[src/rtl/prod_accumulator_if.sv]
// rtl/prod_accumulator_if.sv - product input / result output handshake bundle for prod_accumulator
interface prod_accumulator_if #(
    parameter int PROD_W = 8,
    parameter int ACC_W  = 12
) ();
    logic              clear;
    logic              in_valid;
    logic [PROD_W-1:0] in_product;
    logic              in_ready;
    logic              out_valid;
    logic [ACC_W-1:0]  out_sum;
    logic              out_ovf;
    logic              out_ready;

    modport master (
        output clear, in_valid, in_product, out_ready,
        input  in_ready, out_valid, out_sum, out_ovf
    );

    modport slave (
        input  clear, in_valid, in_product, out_ready,
        output in_ready, out_valid, out_sum, out_ovf
    );
endinterface

[src/rtl/prod_accumulator.sv]
// rtl/prod_accumulator.sv - sums COUNT products per result; ACC_SAT_EN selects saturate instead of wrap
module prod_accumulator #(
    parameter int PROD_W = 8,
    parameter int ACC_W  = 12,
    parameter int COUNT  = 4
) (
    input  logic clk,
    input  logic rst,
    prod_accumulator_if.slave bus
);
    typedef enum logic {S_ACCUM, S_DONE} state_t;

    localparam logic [7:0] LAST_IDX = 8'(COUNT - 1);

    state_t             state_q, state_d;
    logic [ACC_W-1:0]   acc_q, acc_d;
    logic [7:0]         cnt_q, cnt_d;
    logic               ovf_q, ovf_d;
    logic [ACC_W-1:0]   out_sum_q, out_sum_d;
    logic               out_ovf_q, out_ovf_d;

    logic               in_ready;
    logic               accept;
    logic [ACC_W:0]     sum_wide;
    logic               carry;
    logic [ACC_W-1:0]   sum_kept;

    // Handshake outputs depend only on registered state and clear.
    assign in_ready      = (state_q == S_ACCUM) && !bus.clear;
    assign bus.in_ready  = in_ready;
    assign bus.out_valid = (state_q == S_DONE) && !bus.clear;
    assign bus.out_sum   = out_sum_q;
    assign bus.out_ovf   = out_ovf_q;

    assign accept   = bus.in_valid && in_ready;
    assign sum_wide = {1'b0, acc_q} + {{(ACC_W + 1 - PROD_W){1'b0}}, bus.in_product};
    assign carry    = sum_wide[ACC_W];

`ifdef ACC_SAT_EN
    // A saturated acc stays all-ones: any further add carries again.
    assign sum_kept = carry ? {ACC_W{1'b1}} : sum_wide[ACC_W-1:0];
`else
    assign sum_kept = sum_wide[ACC_W-1:0];
`endif

    always_comb begin
        state_d   = state_q;
        acc_d     = acc_q;
        cnt_d     = cnt_q;
        ovf_d     = ovf_q;
        out_sum_d = out_sum_q;
        out_ovf_d = out_ovf_q;

        if (bus.clear) begin
            state_d   = S_ACCUM;
            acc_d     = '0;
            cnt_d     = '0;
            ovf_d     = 1'b0;
            out_ovf_d = 1'b0;
        end else begin
            case (state_q)
                S_ACCUM: begin
                    if (accept) begin
                        if (cnt_q == LAST_IDX) begin
                            out_sum_d = sum_kept;
                            out_ovf_d = ovf_q | carry;
                            state_d   = S_DONE;
                            acc_d     = '0;
                            cnt_d     = '0;
                            ovf_d     = 1'b0;
                        end else begin
                            acc_d = sum_kept;
                            cnt_d = cnt_q + 8'd1;
                            ovf_d = ovf_q | carry;
                        end
                    end
                end
                S_DONE: begin
                    if (bus.out_ready) begin
                        state_d = S_ACCUM;
                    end
                end
                default: state_d = S_ACCUM;
            endcase
        end
    end

    always_ff @(posedge clk) begin
        if (rst) begin
            state_q   <= S_ACCUM;
            acc_q     <= '0;
            cnt_q     <= '0;
            ovf_q     <= 1'b0;
            out_sum_q <= '0;
            out_ovf_q <= 1'b0;
        end else begin
            state_q   <= state_d;
            acc_q     <= acc_d;
            cnt_q     <= cnt_d;
            ovf_q     <= ovf_d;
            out_sum_q <= out_sum_d;
            out_ovf_q <= out_ovf_d;
        end
    end
endmodule

[src/flat_wrapper.sv]
// flat-port wrapper written by rule: the top's interface ports become plain ports
module prod_accumulator_flat 
#(
    parameter int PROD_W = 8,
    parameter int ACC_W  = 12,
    parameter int COUNT  = 4
)
  (clk, rst, bus_clear, bus_in_valid, bus_in_product, bus_out_ready, bus_in_ready, bus_out_valid, bus_out_sum, bus_out_ovf);
  prod_accumulator_if #(.PROD_W(PROD_W), .ACC_W(ACC_W)) bus_i ();
  input  logic clk;
  input  logic rst;
  input wire logic [$bits(bus_i.clear)-1:0] bus_clear;
  input wire logic [$bits(bus_i.in_valid)-1:0] bus_in_valid;
  input wire logic [$bits(bus_i.in_product)-1:0] bus_in_product;
  input wire logic [$bits(bus_i.out_ready)-1:0] bus_out_ready;
  output wire logic [$bits(bus_i.in_ready)-1:0] bus_in_ready;
  output wire logic [$bits(bus_i.out_valid)-1:0] bus_out_valid;
  output wire logic [$bits(bus_i.out_sum)-1:0] bus_out_sum;
  output wire logic [$bits(bus_i.out_ovf)-1:0] bus_out_ovf;
  assign bus_i.clear = bus_clear;
  assign bus_i.in_valid = bus_in_valid;
  assign bus_i.in_product = bus_in_product;
  assign bus_i.out_ready = bus_out_ready;
  assign bus_in_ready = bus_i.in_ready;
  assign bus_out_valid = bus_i.out_valid;
  assign bus_out_sum = bus_i.out_sum;
  assign bus_out_ovf = bus_i.out_ovf;
  prod_accumulator #(.PROD_W(PROD_W), .ACC_W(ACC_W), .COUNT(COUNT)) u_core (.clk(clk), .rst(rst), .bus(bus_i));
endmodule
[config.mk]
export PLATFORM = ihp-sg13g2
export DESIGN_NAME = prod_accumulator_flat
export DESIGN_NICKNAME = d
export VERILOG_FILES = /design/src/rtl/prod_accumulator_if.sv /design/src/rtl/prod_accumulator.sv /design/src/flat_wrapper.sv
export SDC_FILE = /design/constraint.sdc
export NUM_CORES = 1
export LEC_CHECK = 0
export BUFFER_PORTS_ARGS = -buffer_cell sg13g2_buf_2
export CAP_MARGIN = 15
export CORE_MARGIN = 30
export CORE_UTILIZATION = 53
export CTS_BUF_LIST = sg13g2_buf_16
export CTS_CLUSTER_SIZE = 5
export DETAILED_ROUTE_END_ITERATION = 16
export PLACE_DENSITY = 0.77
export SLEW_MARGIN = 25
export SYNTH_ARGS = -nofsm -noshare
export SYNTH_HDL_FRONTEND = slang
export SYNTH_SLANG_ARGS = --single-unit
[constraint.sdc]
create_clock -name clk -period 1.1 [get_ports clk]
set_clock_uncertainty 0.05 [all_clocks]
set_input_delay 0.165 -clock clk [delete_from_list [all_inputs] [get_ports clk]]
set_output_delay 0.165 -clock clk [all_outputs]
set_load 0.02 [all_outputs]
==> results, run 1 <==
- The total negative slack for setup checks is -2540 ps.
- Measured against its own limit, the worst slew margin works out to 88.2%.
- The starting DRC count in detailed routing is 187.
- The HPWL after detailed placement is 6660 um.
- The clock drives 35 sinks.
- Dividing the detail-routed wire length by the instance count gives 21.4 um.
- The transition time at the pin with the least slew margin is 296 ps.
- The floorplan step defined a core boundary enclosing 0.00764 mm2.
- The count of endpoints failing hold in the final timing report came to 0.
- Counting instances, the worst hold path has a depth of 3.
- After layout, the design draws a total of 0.00378 W.
- The synthesized netlist contains 34 unique library cells.
- The die is 148 um tall.
- After floorplanning, the core was divided into 23 placement rows.
- Data on the critical path arrives at its endpoint at 1260 ps.
- The highest clock rate is 787 MHz.
- The critical path launch point type is a flip-flop.
- Summed over all cells, the static leakage comes to 158 nW.
- In this run, placement finished with an instance count of 398.
- The residual antenna-violating net count after detailed routing is 0.
- The power density over cell area is 647 mW/mm2.
- The synthesized area divided by synthesized cell count is 15.0 um2.
- For this design, the CTS-stage hold fixing added 0 buffers.
- The number of vias in the routed layout is 2456.
- Traced cell by cell, the critical path runs through or4_1, buf_2, nor4_2, buf_2, nor4_2, o21ai_1, a21oi_2.
- The max-fanout violation count is 0.
- TritonCTS created 9 clock buffers.
- Setup repair after global routing could not meet its margin everywhere.
- The final-stage net count is 437.
- For this design, the slowest cell found on the critical path is sg13g2_or4_1.
- Prior to clock tree synthesis, the placed netlist has a worst setup slack of -164 ps.
- The die outline width is 148 um.
- The proportion of synthesized chip area in sequential cells is 41.6%.
- At the later pin of the worst-skew pair, clock insertion delay measures 160 ps.
- After clock tree synthesis, the clock-pin slew on the worst setup and hold paths is 20 ps.
- For this run, the slowest stage of the critical path takes 230 ps.
- The number of buffers between clock root and the deepest sink is 2.
- The cell area that synthesis handed to floorplanning was 0.00413 mm2.
- The number of antenna violations at the first check in global routing was 0.
- The most used flip-flop cell after synthesis is sg13g2_dfrbpq_1.
- The fraction of layout cells with a size suffix above 1 is 22.6%.
- The first global-routing pass estimated 14300 um of wire.
- Yosys attributes the largest share of cell area to sg13g2_dfrbpq_1 (42%), sg13g2_nor2_1 (5.1%), sg13g2_a21oi_1 (4.6%), sg13g2_o21ai_1 (4.4%), sg13g2_nand2_1 (4.0%).
- The H-tree depth is 3.
- Excluding fillers, the count of instances in the completed layout stands at 429.
- At the worst endpoint, the required time is 1090 ps.
- Relative to the synthesized area, the layout overhead comes to 41.6%.
- The full die area is 0.0220 mm2.
- The most frequently used cell type in the post-synthesis netlist is sg13g2_dfrbpq_1.
- In the synthesized netlist, the number of instances is 275.
- The layout has 323 filler cells.
- The overall routing resource usage is 5.67%.
- The share of the cycle needed by the critical path after routing is 116%.
- The path category of the worst min-delay check is in -> reg.
- The routed design has 9190 um of wire.
- The area occupied by multi-input gates is 0.00231 mm2.
- The final critical-path setup slack is -171 ps.
- The area of all sequential standard cells is 0.00172 mm2.
- During placement, the flow inserted port buffers numbering 27.
- The post-place instance area is 0.00509 mm2.
- The inserted tap cell count is 0.
- After layout, the minimum clock period comes to 1270 ps.
- The number of global-route vias before repair is 2442.
- Routability-driven placement finished with a final weighted congestion of 0.488.
- After global routing the overflow that remains totals 0.
- The top fanout value on the critical path is 4.
- For this run, design rule violations remaining after detail routing come to 0.
- The first TritonRoute pass finished after 4 iterations.
- The Yosys warning count is 1.
- The number of max-cap violations is 0.
- The number of endpoints failing setup at the final stage is 27.
- The register-to-register path setup slack is -170 ps.
- The number of cells traversed by the worst register-to-register path is 7.
- The peak supply drop is 7260 uV.
- The repair_antennas step left the layout with diodes totalling 0.
- The critical setup path kind is reg -> reg.
- The checks that failed: negative setup slack.
- The flow ran to the end, but the final reports show violations.
- STA classifies the critical path endpoint as a flip-flop.
- The post-detailed-route via-to-cell ratio is 5.72.
- TritonCTS built the clock tree.
- Once the floorplan was initialized, standard cells occupied 54.0% of the core.
- The finished cells cover 0.00584 mm2.
- Counting instances in the post-synthesis netlist gives the leading cell types as sg13g2_dfrbpq_1 (35), sg13g2_nor2_1 (29), sg13g2_nand2_1 (23).
- The number of slew-limit violations in the final report is 0.
- The top cell type by area accounts for 41.6% of the synthesized area.
- The flip-flop and latch count after synthesis is 35.
- The tree is rooted in a sg13g2_buf_16.
- The boundary pin count is 28.
- sg13g2_dfrbpq_1 takes more of the synthesized area than any other cell.
- Entering global routing, the biggest net connects 9 pins.
==> flip-flops by register name, indices dropped and copies added, names as in the netlist <==
register            flops
u_core.bus.out_sum     12
u_core.cnt_q            8
u_core.state_q          1
u_core.bus.out_ovf      1
u_core.ovf_q            1
u_core.acc_q           12
==> timing repair <==
item	4_1_cts	5_1_grt
gates resized for setup	23	19
setup endpoints to repair	29	31
setup buffers	11	7
pin swaps	24	22
hold endpoints to repair	0	0
==> cells in the final DEF, fill, tap and decap left out, types with 4 or more instances in the layout <==
cell and count:
sg13g2_and2_1 8, sg13g2_xor2_1 9, sg13g2_buf_16 10, sg13g2_nand3_1 15, sg13g2_nor2_1 26, sg13g2_a21o_1 8
sg13g2_buf_2 45, sg13g2_a21oi_2 12, sg13g2_o21ai_1 20, sg13g2_nand3b_1 5, sg13g2_nor3_1 6, sg13g2_a221oi_1 4
sg13g2_a22oi_1 9, sg13g2_dfrbpq_1 32, sg13g2_inv_1 13, sg13g2_a21oi_1 11, sg13g2_tiehi 35, sg13g2_nand4_1 15
sg13g2_xnor2_1 8, sg13g2_nor2_2 4, sg13g2_buf_8 5, sg13g2_nand2b_1 7, sg13g2_nand2_2 5, sg13g2_nand2_1 18
sg13g2_buf_1 66, sg13g2_nor2b_1 6
==> worst max-delay path: cells and delay by family, from the launching register on <==
| kind | cells | cell delay [ps] |
|---|---|---|
| AO/OA/AOI/OAI | 2 | 220 |
| AND/OR/NAND/NOR | 3 | 440 |
| flip-flops | 1 | 170 |
| buffers and inverters | 2 | 260 |
==> worst paths after layout <==
kind	start	to
hold reg to reg	u_core.bus.out_sum[6]	u_core.bus.out_sum[6]
setup / recovery	u_core.cnt_q[7]	u_core.acc_q[4]
setup reg to reg	u_core.cnt_q[7]	u_core.acc_q[4]
hold / removal	bus_out_ready	u_core.state_q
==> power by group <==
group	internal, W	switching (W)	total (W)
combinational	0.000142	0.000196	0.000338
sequential	0.00176	0.0000200	0.00178
clock	0.00120	0.000456	0.00166
total	0.00311	0.000672	0.00378
==> through the flow <==
stage	utilization (%)	hold slack, ps
final	76.5	170
after global routing	76.5	164
after CTS	74.8	162
after detailed placement	66.6	240
after global placement	66.6	226
after floorplan	-	168
==> final cells by class <==
type                            instances  share of cell area, %
Clock buffer                            9                   6.99
Clock inverter                          7                  0.652
Inverter                                6                  0.559
Multi-Input combinational cell        218                   39.5
Sequential cell                        35                   29.5
Tie cell                               35                   4.35
Timing Repair Buffer                  119                   18.5
==> metal layers <==
layer	wire (um)	vias up	GRT usage, %
Metal1	-	1271	-
Metal2	5180	1093	15.7
Metal3	3510	92	7.88
Metal4	505	0	0
Metal5	0	-	0
==> logic make-up after synthesis <==
kind of cell           share of synthesized area [%]
flip-flops                                      41.6
XOR/XNOR                                        5.98
multiplexers                                   0.880
buffers and inverters                           5.32
other                                          0.176
AO/OA/AOI/OAI                                   16.0
AND/OR/NAND/NOR                                 30.1
Note: power is estimated with default switching activity, not from simulation.
==> run 2: changes to the inputs <==
--- a/config.mk
+++ b/config.mk
@@ -5,10 +5,11 @@
 export SDC_FILE = /design/constraint.sdc
 export NUM_CORES = 1
 export LEC_CHECK = 0
+export ABC_AREA = 1
 export BUFFER_PORTS_ARGS = -buffer_cell sg13g2_buf_2
 export CAP_MARGIN = 15
 export CORE_MARGIN = 30
-export CORE_UTILIZATION = 53
+export CORE_UTILIZATION = 51
 export CTS_BUF_LIST = sg13g2_buf_16
 export CTS_CLUSTER_SIZE = 5
 export DETAILED_ROUTE_END_ITERATION = 16
==> results, run 2 <==
- The flow ran to the end, but the final reports show violations.
- The final reports fail on negative setup slack.
- The inserted tap cell count came to 0 (unchanged).
- The tree is rooted in a sg13g2_buf_16.
- The number of antenna violations at the first check in global routing is 0 (unchanged).
- The total congestion overflow after global routing is 0 (unchanged).
- The signal arrival time at the worst endpoint is 1380 ps (+120 ps).
- The Yosys warning count is 1 (unchanged).
- The power density over cell area was 737 mW/mm2 (+14%).
- The residual antenna-violating net count after detailed routing is 0 (unchanged).
- The count of endpoints failing hold in the final timing report came to 0 (unchanged).
- The number of buffers between clock root and the deepest sink was 2 (unchanged).
- The endpoint type of the worst setup path is a flip-flop.
- The full die area is 0.0197 mm2 (-10%).
- The overall routed net length is 7250 um (-21%).
- The per-cell routed wire length is 20.2 um (-5.7%).
- The clock slew at the register clock pins of the worst setup and hold paths is 20 ps (about the same).
- The clock latency reported for the late side of the worst-skew pair is 160 ps (about the same).
- The boundary pin count is 28 (unchanged).
- The transition time at the pin with the least slew margin is 202 ps (-93.6 ps).
- The proportion of synthesized chip area in sequential cells was 52.0% (+10 points).
- The final standard cell area without fillers is 0.00485 mm2 (-17%).
- The TritonCTS sink count is 35 (unchanged).
- The remaining routing DRC violations is 0 (unchanged).
- The placed wire-length estimate after detailed placement is 5070 um (-24%).
- The number of max-cap violations is 0 (unchanged).
- The number of port buffers came to 27 (unchanged).
- The H-tree depth is 3 (unchanged).
- Compared with the post-synthesis result, the final layout area differs by 47.2%.
- The antenna diode count is 0 (unchanged).
- The CTS tree is built.
- The biggest area consumer among synthesized cells is sg13g2_dfrbpq_1.
- In the post-synthesis netlist, the cell with the most instances is sg13g2_nand2_1.
- The number of vias in the routed layout is 1808 (-26%).
- The max-slew headroom at the worst pin is 91.9% (+3.7 points).
- By startpoint and endpoint, the worst setup path is classified as reg -> reg.
- The vertical die dimension came to 140 um (-5.3%).
- The path category of the worst min-delay check is in -> reg.
- Ranked by instance count, the synthesized netlist is headed by sg13g2_nand2_1 (45), sg13g2_dfrbpq_1 (35), sg13g2_a21oi_1 (26).
- The most common cell after layout, fill and taps aside is sg13g2_buf_1.
- The setup slack after placement is -300 ps (-136 ps).
- The post-route core utilization is 76.7% (+0.23 points).
- The peak supply drop is 4410 uV (-39%).
- The top fanout value on the critical path is 5 (+1).
- The number of slew-limit violations in the final report was 0 (unchanged).
- The post-synthesis cell area is 0.00329 mm2 (-20%).
- The number of endpoints failing setup at the final stage is 16 (-41%).
- The biggest cell delay along the critical path is 180 ps (-50 ps).
- The post-place instance area is 0.00418 mm2 (-18%).
- The last weighted congestion value of the routability-driven placer is 0.483 (-1.1%).
- The synthesized area divided by synthesized cell count came to 14.7 um2 (-2.0%).
- The area of all sequential standard cells came to 0.00172 mm2 (unchanged).
- The post-layout minimum cycle time is 1390 ps (+118 ps).
- The initial cell density of the core came to 52.1% (-1.9 points).
- The required time of the critical path is 1090 ps (about the same).
- The share of the cycle needed by the critical path after routing was 126% (+11 points).
- In the post-synthesis netlist, the biggest area contributors are sg13g2_dfrbpq_1 (52%), sg13g2_nand2_1 (9.9%), sg13g2_a21oi_1 (7.2%), sg13g2_o21ai_1 (4.4%), sg13g2_nor2_1 (4.0%).
- The first-pass GRT wire length is 11200 um (-22%).
- The number of global-route vias before repair is 1794 (-27%).
- The cell row count is 21 (-8.7%).
- The number of iterations in the first detailed-routing pass is 4 (unchanged).
- The synthesized instance count is 224 (-19%).
- The final-stage net count is 367 (-16%).
- The core outline area is 0.00633 mm2 (-17%).
- The area occupied by multi-input gates is 0.00154 mm2 (-33%).
- The number of fillers in the final layout is 280 (-13%).
- The flip-flop and latch count after synthesis is 35 (unchanged).
- In the synthesized netlist the dominant register cell turns out to be sg13g2_dfrbpq_1.
- The cell leakage power came to 127 nW (-20%).
- The max-fanout violation count is 0 (unchanged).
- The post-detailed-route via-to-cell ratio is 5.04 (-12%).
- The count of unique library cells instantiated by Yosys is 21 (-38%).
- The slowest stage of the critical path belongs to the cell sg13g2_dfrbpq_2.
- STA classifies the critical path startpoint as a flip-flop.
- The pin count of the biggest net entering global routing is 9 (unchanged).
- The signal on the critical path passes through nand2_2, o21ai_1, nand2_2, nand3_1, nand3_1, nand2_2, nand2_2, nand3_1, nand3_1, nand2_2, nand3_1, a21oi_1.
- The number of CTS-inserted buffers is 9 (unchanged).
- The fraction of layout cells with a size suffix above 1 came to 24.5% (+1.9 points).
- The top cell type's share of synthesized area is 52.0% (+10 points).
- The die outline width is 140 um (-5.3%).
- The overall routing resource usage is 5.24% (-0.43 points).
- The final critical-path setup slack is -289 ps (-118 ps).
- The highest clock rate came to 720 MHz (-8.5%).
- The starting DRC count in detailed routing is 87 (-53%).
- Setup repair after global routing could not meet its margin everywhere.
- The library cells used most frequently in the layout, excluding fill and tap cells, are sg13g2_buf_1 (58), sg13g2_tiehi (35), sg13g2_nand2_1 (34), sg13g2_dfrbpq_1 (32), sg13g2_buf_2 (30).
run 2: changes by cell type after synthesis, sizes merged, moves of 5 or more:
cell / before / now
a21o: 8 / 0
a22oi: 9 / 1
and2: 10 / 0
buf: 15 / 7
inv: 6 / 22
nand2: 23 / 51
nand3b: 5 / 0
nand4: 15 / 0
nor2: 30 / 21
xnor2: 8 / 3
run 2: final timing paths:
check / from / end / slack [ps] / cells past startpoint
worst min register to register: u_core.bus.out_sum[1] / u_core.bus.out_sum[1] / 240 / 2
worst max register to register: u_core.acc_q[0] / u_core.acc_q[10] / -290 / 12
worst min-delay path: rst / u_core.bus.out_sum[0] / 90 / 2
worst max-delay path: u_core.acc_q[0] / u_core.acc_q[10] / -290 / 12
run 2: timing repair:
action	4_1_cts	5_1_grt
cloned	0	0
gates resized for setup	10	19
endpoints found under the setup margin	22	30
pin swaps	4	14
hold endpoints to repair	0	0
setup buffers	9	9
hold buffers	0	0
run 2: critical path, delay by kind of cell (launching register included):
kind	cells	cell delay [ps]
and+or+nand+nor	10	830
AOI/OAI and AO/OA	2	210
DFF	1	180
run 2: where the power goes:
group / total [W] / switching [W] / internal (W)
sequential: 0.00174 / 0.00000364 / 0.00174
clock: 0.00167 / 0.000468 / 0.00121
combinational: 0.000158 / 0.0000975 / 0.0000607
run 2: logic make-up after synthesis:
group | synth area share, %
flip-flops | 52.0
AND/OR/NAND/NOR | 26.7
other | 0.220
XOR/XNOR | 3.96
AO/OA/AOI/OAI | 11.9
buffers and inverters | 5.23
run 2: per-layer routing:
layer,wire (um),up-vias,global-route usage [%]
Metal1,-,980,-
Metal2,4220,774,14.7
Metal3,2710,54,7.18
Metal4,317,0,0
Metal5,0,-,0
run 2: area by class of cell:
class / instances / share of cell area, %
clock inverters: 7 / 0.785
multi-input cells: 159 / 31.7
repair buffers: 92 / 15.9
tie cells: 35 / 5.24
clock buffers: 9 / 8.41
flip-flops and latches: 35 / 35.5
inverters: 22 / 2.58
run 2: metrics by stage:
step	hold WS [ps]	total power, W	std cells	TNS (ps)
2_1_floorplan	174	0.00184	258	-1130
3_3_place_gp	233	0.00189	331	-3380
3_5_place_dp	237	0.00189	331	-4060
4_1_cts	86.0	0.00357	355	-2970
5_1_grt	95.4	0.00366	359	-5220
6_report	93.2	0.00357	359	-3330
==> run 3: changes to the inputs <==
--- a/config.mk
+++ b/config.mk
@@ -14,6 +14,7 @@
 export CTS_CLUSTER_SIZE = 5
 export DETAILED_ROUTE_END_ITERATION = 16
 export PLACE_DENSITY = 0.77
+export RECOVER_POWER = 50
 export SLEW_MARGIN = 25
 export SYNTH_ARGS = -nofsm -noshare
 export SYNTH_HDL_FRONTEND = slang
==> results, run 3 (same netlist as run 2, synthesis figures left out) <==
- The min-delay analysis places its worst path in the category in -> reg.
- The final standard cell area without fillers is 0.00483 mm2 (-0.49%).
- The number of slew-limit violations in the final report is 0 (unchanged).
- The final-stage net count is 367 (unchanged).
- The first-pass GRT wire length was 11200 um (unchanged).
- The overall routing resource usage is 5.24% (unchanged).
- The number of iterations in the first detailed-routing pass is 4 (unchanged).
- The number of buffers between clock root and the deepest sink came to 2 (unchanged).
- The capture instance of the worst register-to-register path is u_core.acc_q[10].
- The total congestion overflow after global routing is 0 (unchanged).
- The run finished, with violations left.
- The top fanout value on the critical path was 5 (unchanged).
- The pin count of the biggest net entering global routing came to 9 (unchanged).
- The max-slew headroom at the worst pin is 92.0% (+0.11 points).
- The highest clock rate is 716 MHz (-0.49%).
- The final reports fail on negative setup slack.
- The post-detailed-route via-to-cell ratio is 5.09 (+1.0%).
- The die outline width is 140 um (unchanged).
- The post-place instance area is 0.00418 mm2 (unchanged).
- The initial cell density of the core is 52.1% (unchanged).
- The post-route core utilization was 76.3% (-0.37 points).
- The number of fillers in the final layout is 286 (+2.1%).
- The last weighted congestion value of the routability-driven placer was 0.483 (unchanged).
- The cell leakage power is 126 nW (-0.28%).
- The CTS tree is built.
- The total of hold buffers inserted after clock tree synthesis is 0 (unchanged).
- The power density over cell area is 740 mW/mm2 (+0.45%).
- The full die area came to 0.0197 mm2 (unchanged).
- The boundary pin count is 28 (unchanged).
- The worst hold path cell count was 2 (unchanged).
- The per-cell routed wire length was 20.2 um (about the same).
- The non-filler instance count after layout was 359 (unchanged).
- The required time of the critical path is 1090 ps (about the same).
- The remaining routing DRC violations was 0 (unchanged).
- The critical setup path kind is reg -> reg.
- The starting DRC count in detailed routing is 110 (+26%).
- The clock latency reported for the late side of the worst-skew pair is 160 ps (about the same).
- STA classifies the critical path endpoint as a flip-flop.
- The overall power was 0.00357 W (about the same).
- In this run the worst setup path terminates at u_core.acc_q[10].
- The critical path launch point type is a flip-flop.
- The number of antenna violations at the first check in global routing was 0 (unchanged).
- The clock slew at the register clock pins of the worst setup and hold paths is 20 ps (about the same).
- The TritonCTS sink count is 35 (unchanged).
- The number of max-cap violations is 0 (unchanged).
- The transition time at the pin with the least slew margin is 199 ps (-2.71 ps).
- CTS placed an instance of sg13g2_buf_16 at the clock tree root.
- The peak supply drop was 5780 uV (+31%).
- The vertical die dimension came to 140 um (unchanged).
- The antenna diode count is 0 (unchanged).
- The startpoint identified for the worst register-to-register timing path is u_core.acc_q[0].
- The inserted tap cell count was 0 (unchanged).
- The number of endpoints failing setup at the final stage was 17 (+1).
- Setup repair after global routing could not meet its margin everywhere.
- The post-layout minimum cycle time is 1400 ps (+6.87 ps).
- The area occupied by multi-input gates is 0.00154 mm2 (unchanged).
- The number of CTS-inserted buffers is 9 (unchanged).
- The worst-case hold slack came to 93.4 ps (+0.185 ps).
- The number of vias in the routed layout is 1826 (+1.0%).
- The final critical-path setup slack came to -296 ps (-6.87 ps).
- The placed instance count came to 331 (unchanged).
- The fraction of layout cells with a size suffix above 1 was 20.9% (-3.6 points).
- The most critical setup path has its startpoint at u_core.acc_q[0].
- The number of cells traversed by the worst register-to-register path came to 12 (unchanged).
- The H-tree depth is 3 (unchanged).
- In the layout the commonest cells are sg13g2_buf_1 (71), sg13g2_tiehi (35), sg13g2_nand2_1 (34), sg13g2_dfrbpq_1 (32), sg13g2_inv_1 (26).
- The count of endpoints failing hold in the final timing report is 0 (unchanged).
- The max-fanout violation count is 0 (unchanged).
- The overall routed net length is 7260 um (about the same).
- The signal arrival time at the worst endpoint is 1380 ps (about the same).
- The number of port buffers is 27 (unchanged).
- The share of the cycle needed by the critical path after routing came to 127% (+0.62 points).
- The most common cell after layout, fill and taps aside is sg13g2_buf_1.
- The residual antenna-violating net count after detailed routing is 0 (unchanged).
- The register-to-register path setup slack came to -300 ps (about the same).
- The core outline area is 0.00633 mm2 (unchanged).
- The cell row count is 21 (unchanged).
- The number of global-route vias before repair is 1794 (unchanged).
- The area added between synthesis and finish is 46.5%.
- The area of all sequential standard cells came to 0.00172 mm2 (unchanged).
- The placed wire-length estimate after detailed placement is 5070 um (unchanged).
-- run 3: cell count changes in the layout (fill, tap and decap cells not counted) --
cell and delta:
sg13g2_buf_1 +13, sg13g2_buf_2 -13
-- run 3: worst max-delay path, stage by stage, from the launching register on --
cell and delay [ps]:
sg13g2_dfrbpq_2 180, sg13g2_nand2_2 50, sg13g2_o21ai_1 140, sg13g2_nand2_2 70, sg13g2_nand3_1 60, sg13g2_nand3_1 100, sg13g2_nand2_2 50, sg13g2_nand2_2 50
sg13g2_nand3_1 90, sg13g2_nand3_1 180, sg13g2_nand2_2 90, sg13g2_nand3_1 90, sg13g2_a21oi_1 70
-- run 3: how the worst min path moves through the flow --
stage                     slack [ps]               endpoint             startpoint
after floorplan                  170  u_core.bus.out_sum[0]                    rst
after global placement           230  u_core.bus.out_sum[1]  u_core.bus.out_sum[1]
after detailed placement         240  u_core.bus.out_sum[1]  u_core.bus.out_sum[1]
after CTS                         90  u_core.bus.out_sum[0]                    rst
after global routing             100  u_core.bus.out_sum[0]                    rst
final                             90  u_core.bus.out_sum[0]                    rst
-- run 3: report_power, final --
group          switching (W)  internal (W)
Clock               0.000467       0.00120
Sequential        0.00000371       0.00174
Combinational      0.0000975     0.0000607
-- run 3: timing repair --
action	in CTS	in global routing
pin swaps	4	14
gates resized for setup	10	19
setup buffers	9	9
endpoints found under the setup margin	22	30
-- run 3: stage by stage --
stage               TNS, ps  setup WS [ps]
finish                -3380           -296
global route          -5220           -383
CTS                   -2970           -242
detailed placement    -4060           -300
floorplan             -1130           -146
global placement      -3380           -246
-- run 3: cell type report --
class	instances	share of cell area [%]
Tie cell	35	5.26
Sequential cell	35	35.6
Clock buffer	9	8.46
Timing Repair Buffer	92	15.4
Multi-Input combinational cell	159	31.8
Clock inverter	7	0.789
Inverter	22	2.59
-- run 3: per-layer routing --
layer	up-vias	track usage, %	routed length, um
Metal1	980	-	-
Metal2	794	14.7	4190
Metal3	52	7.18	2730
Metal4	0	0	332
Metal5	-	0	0
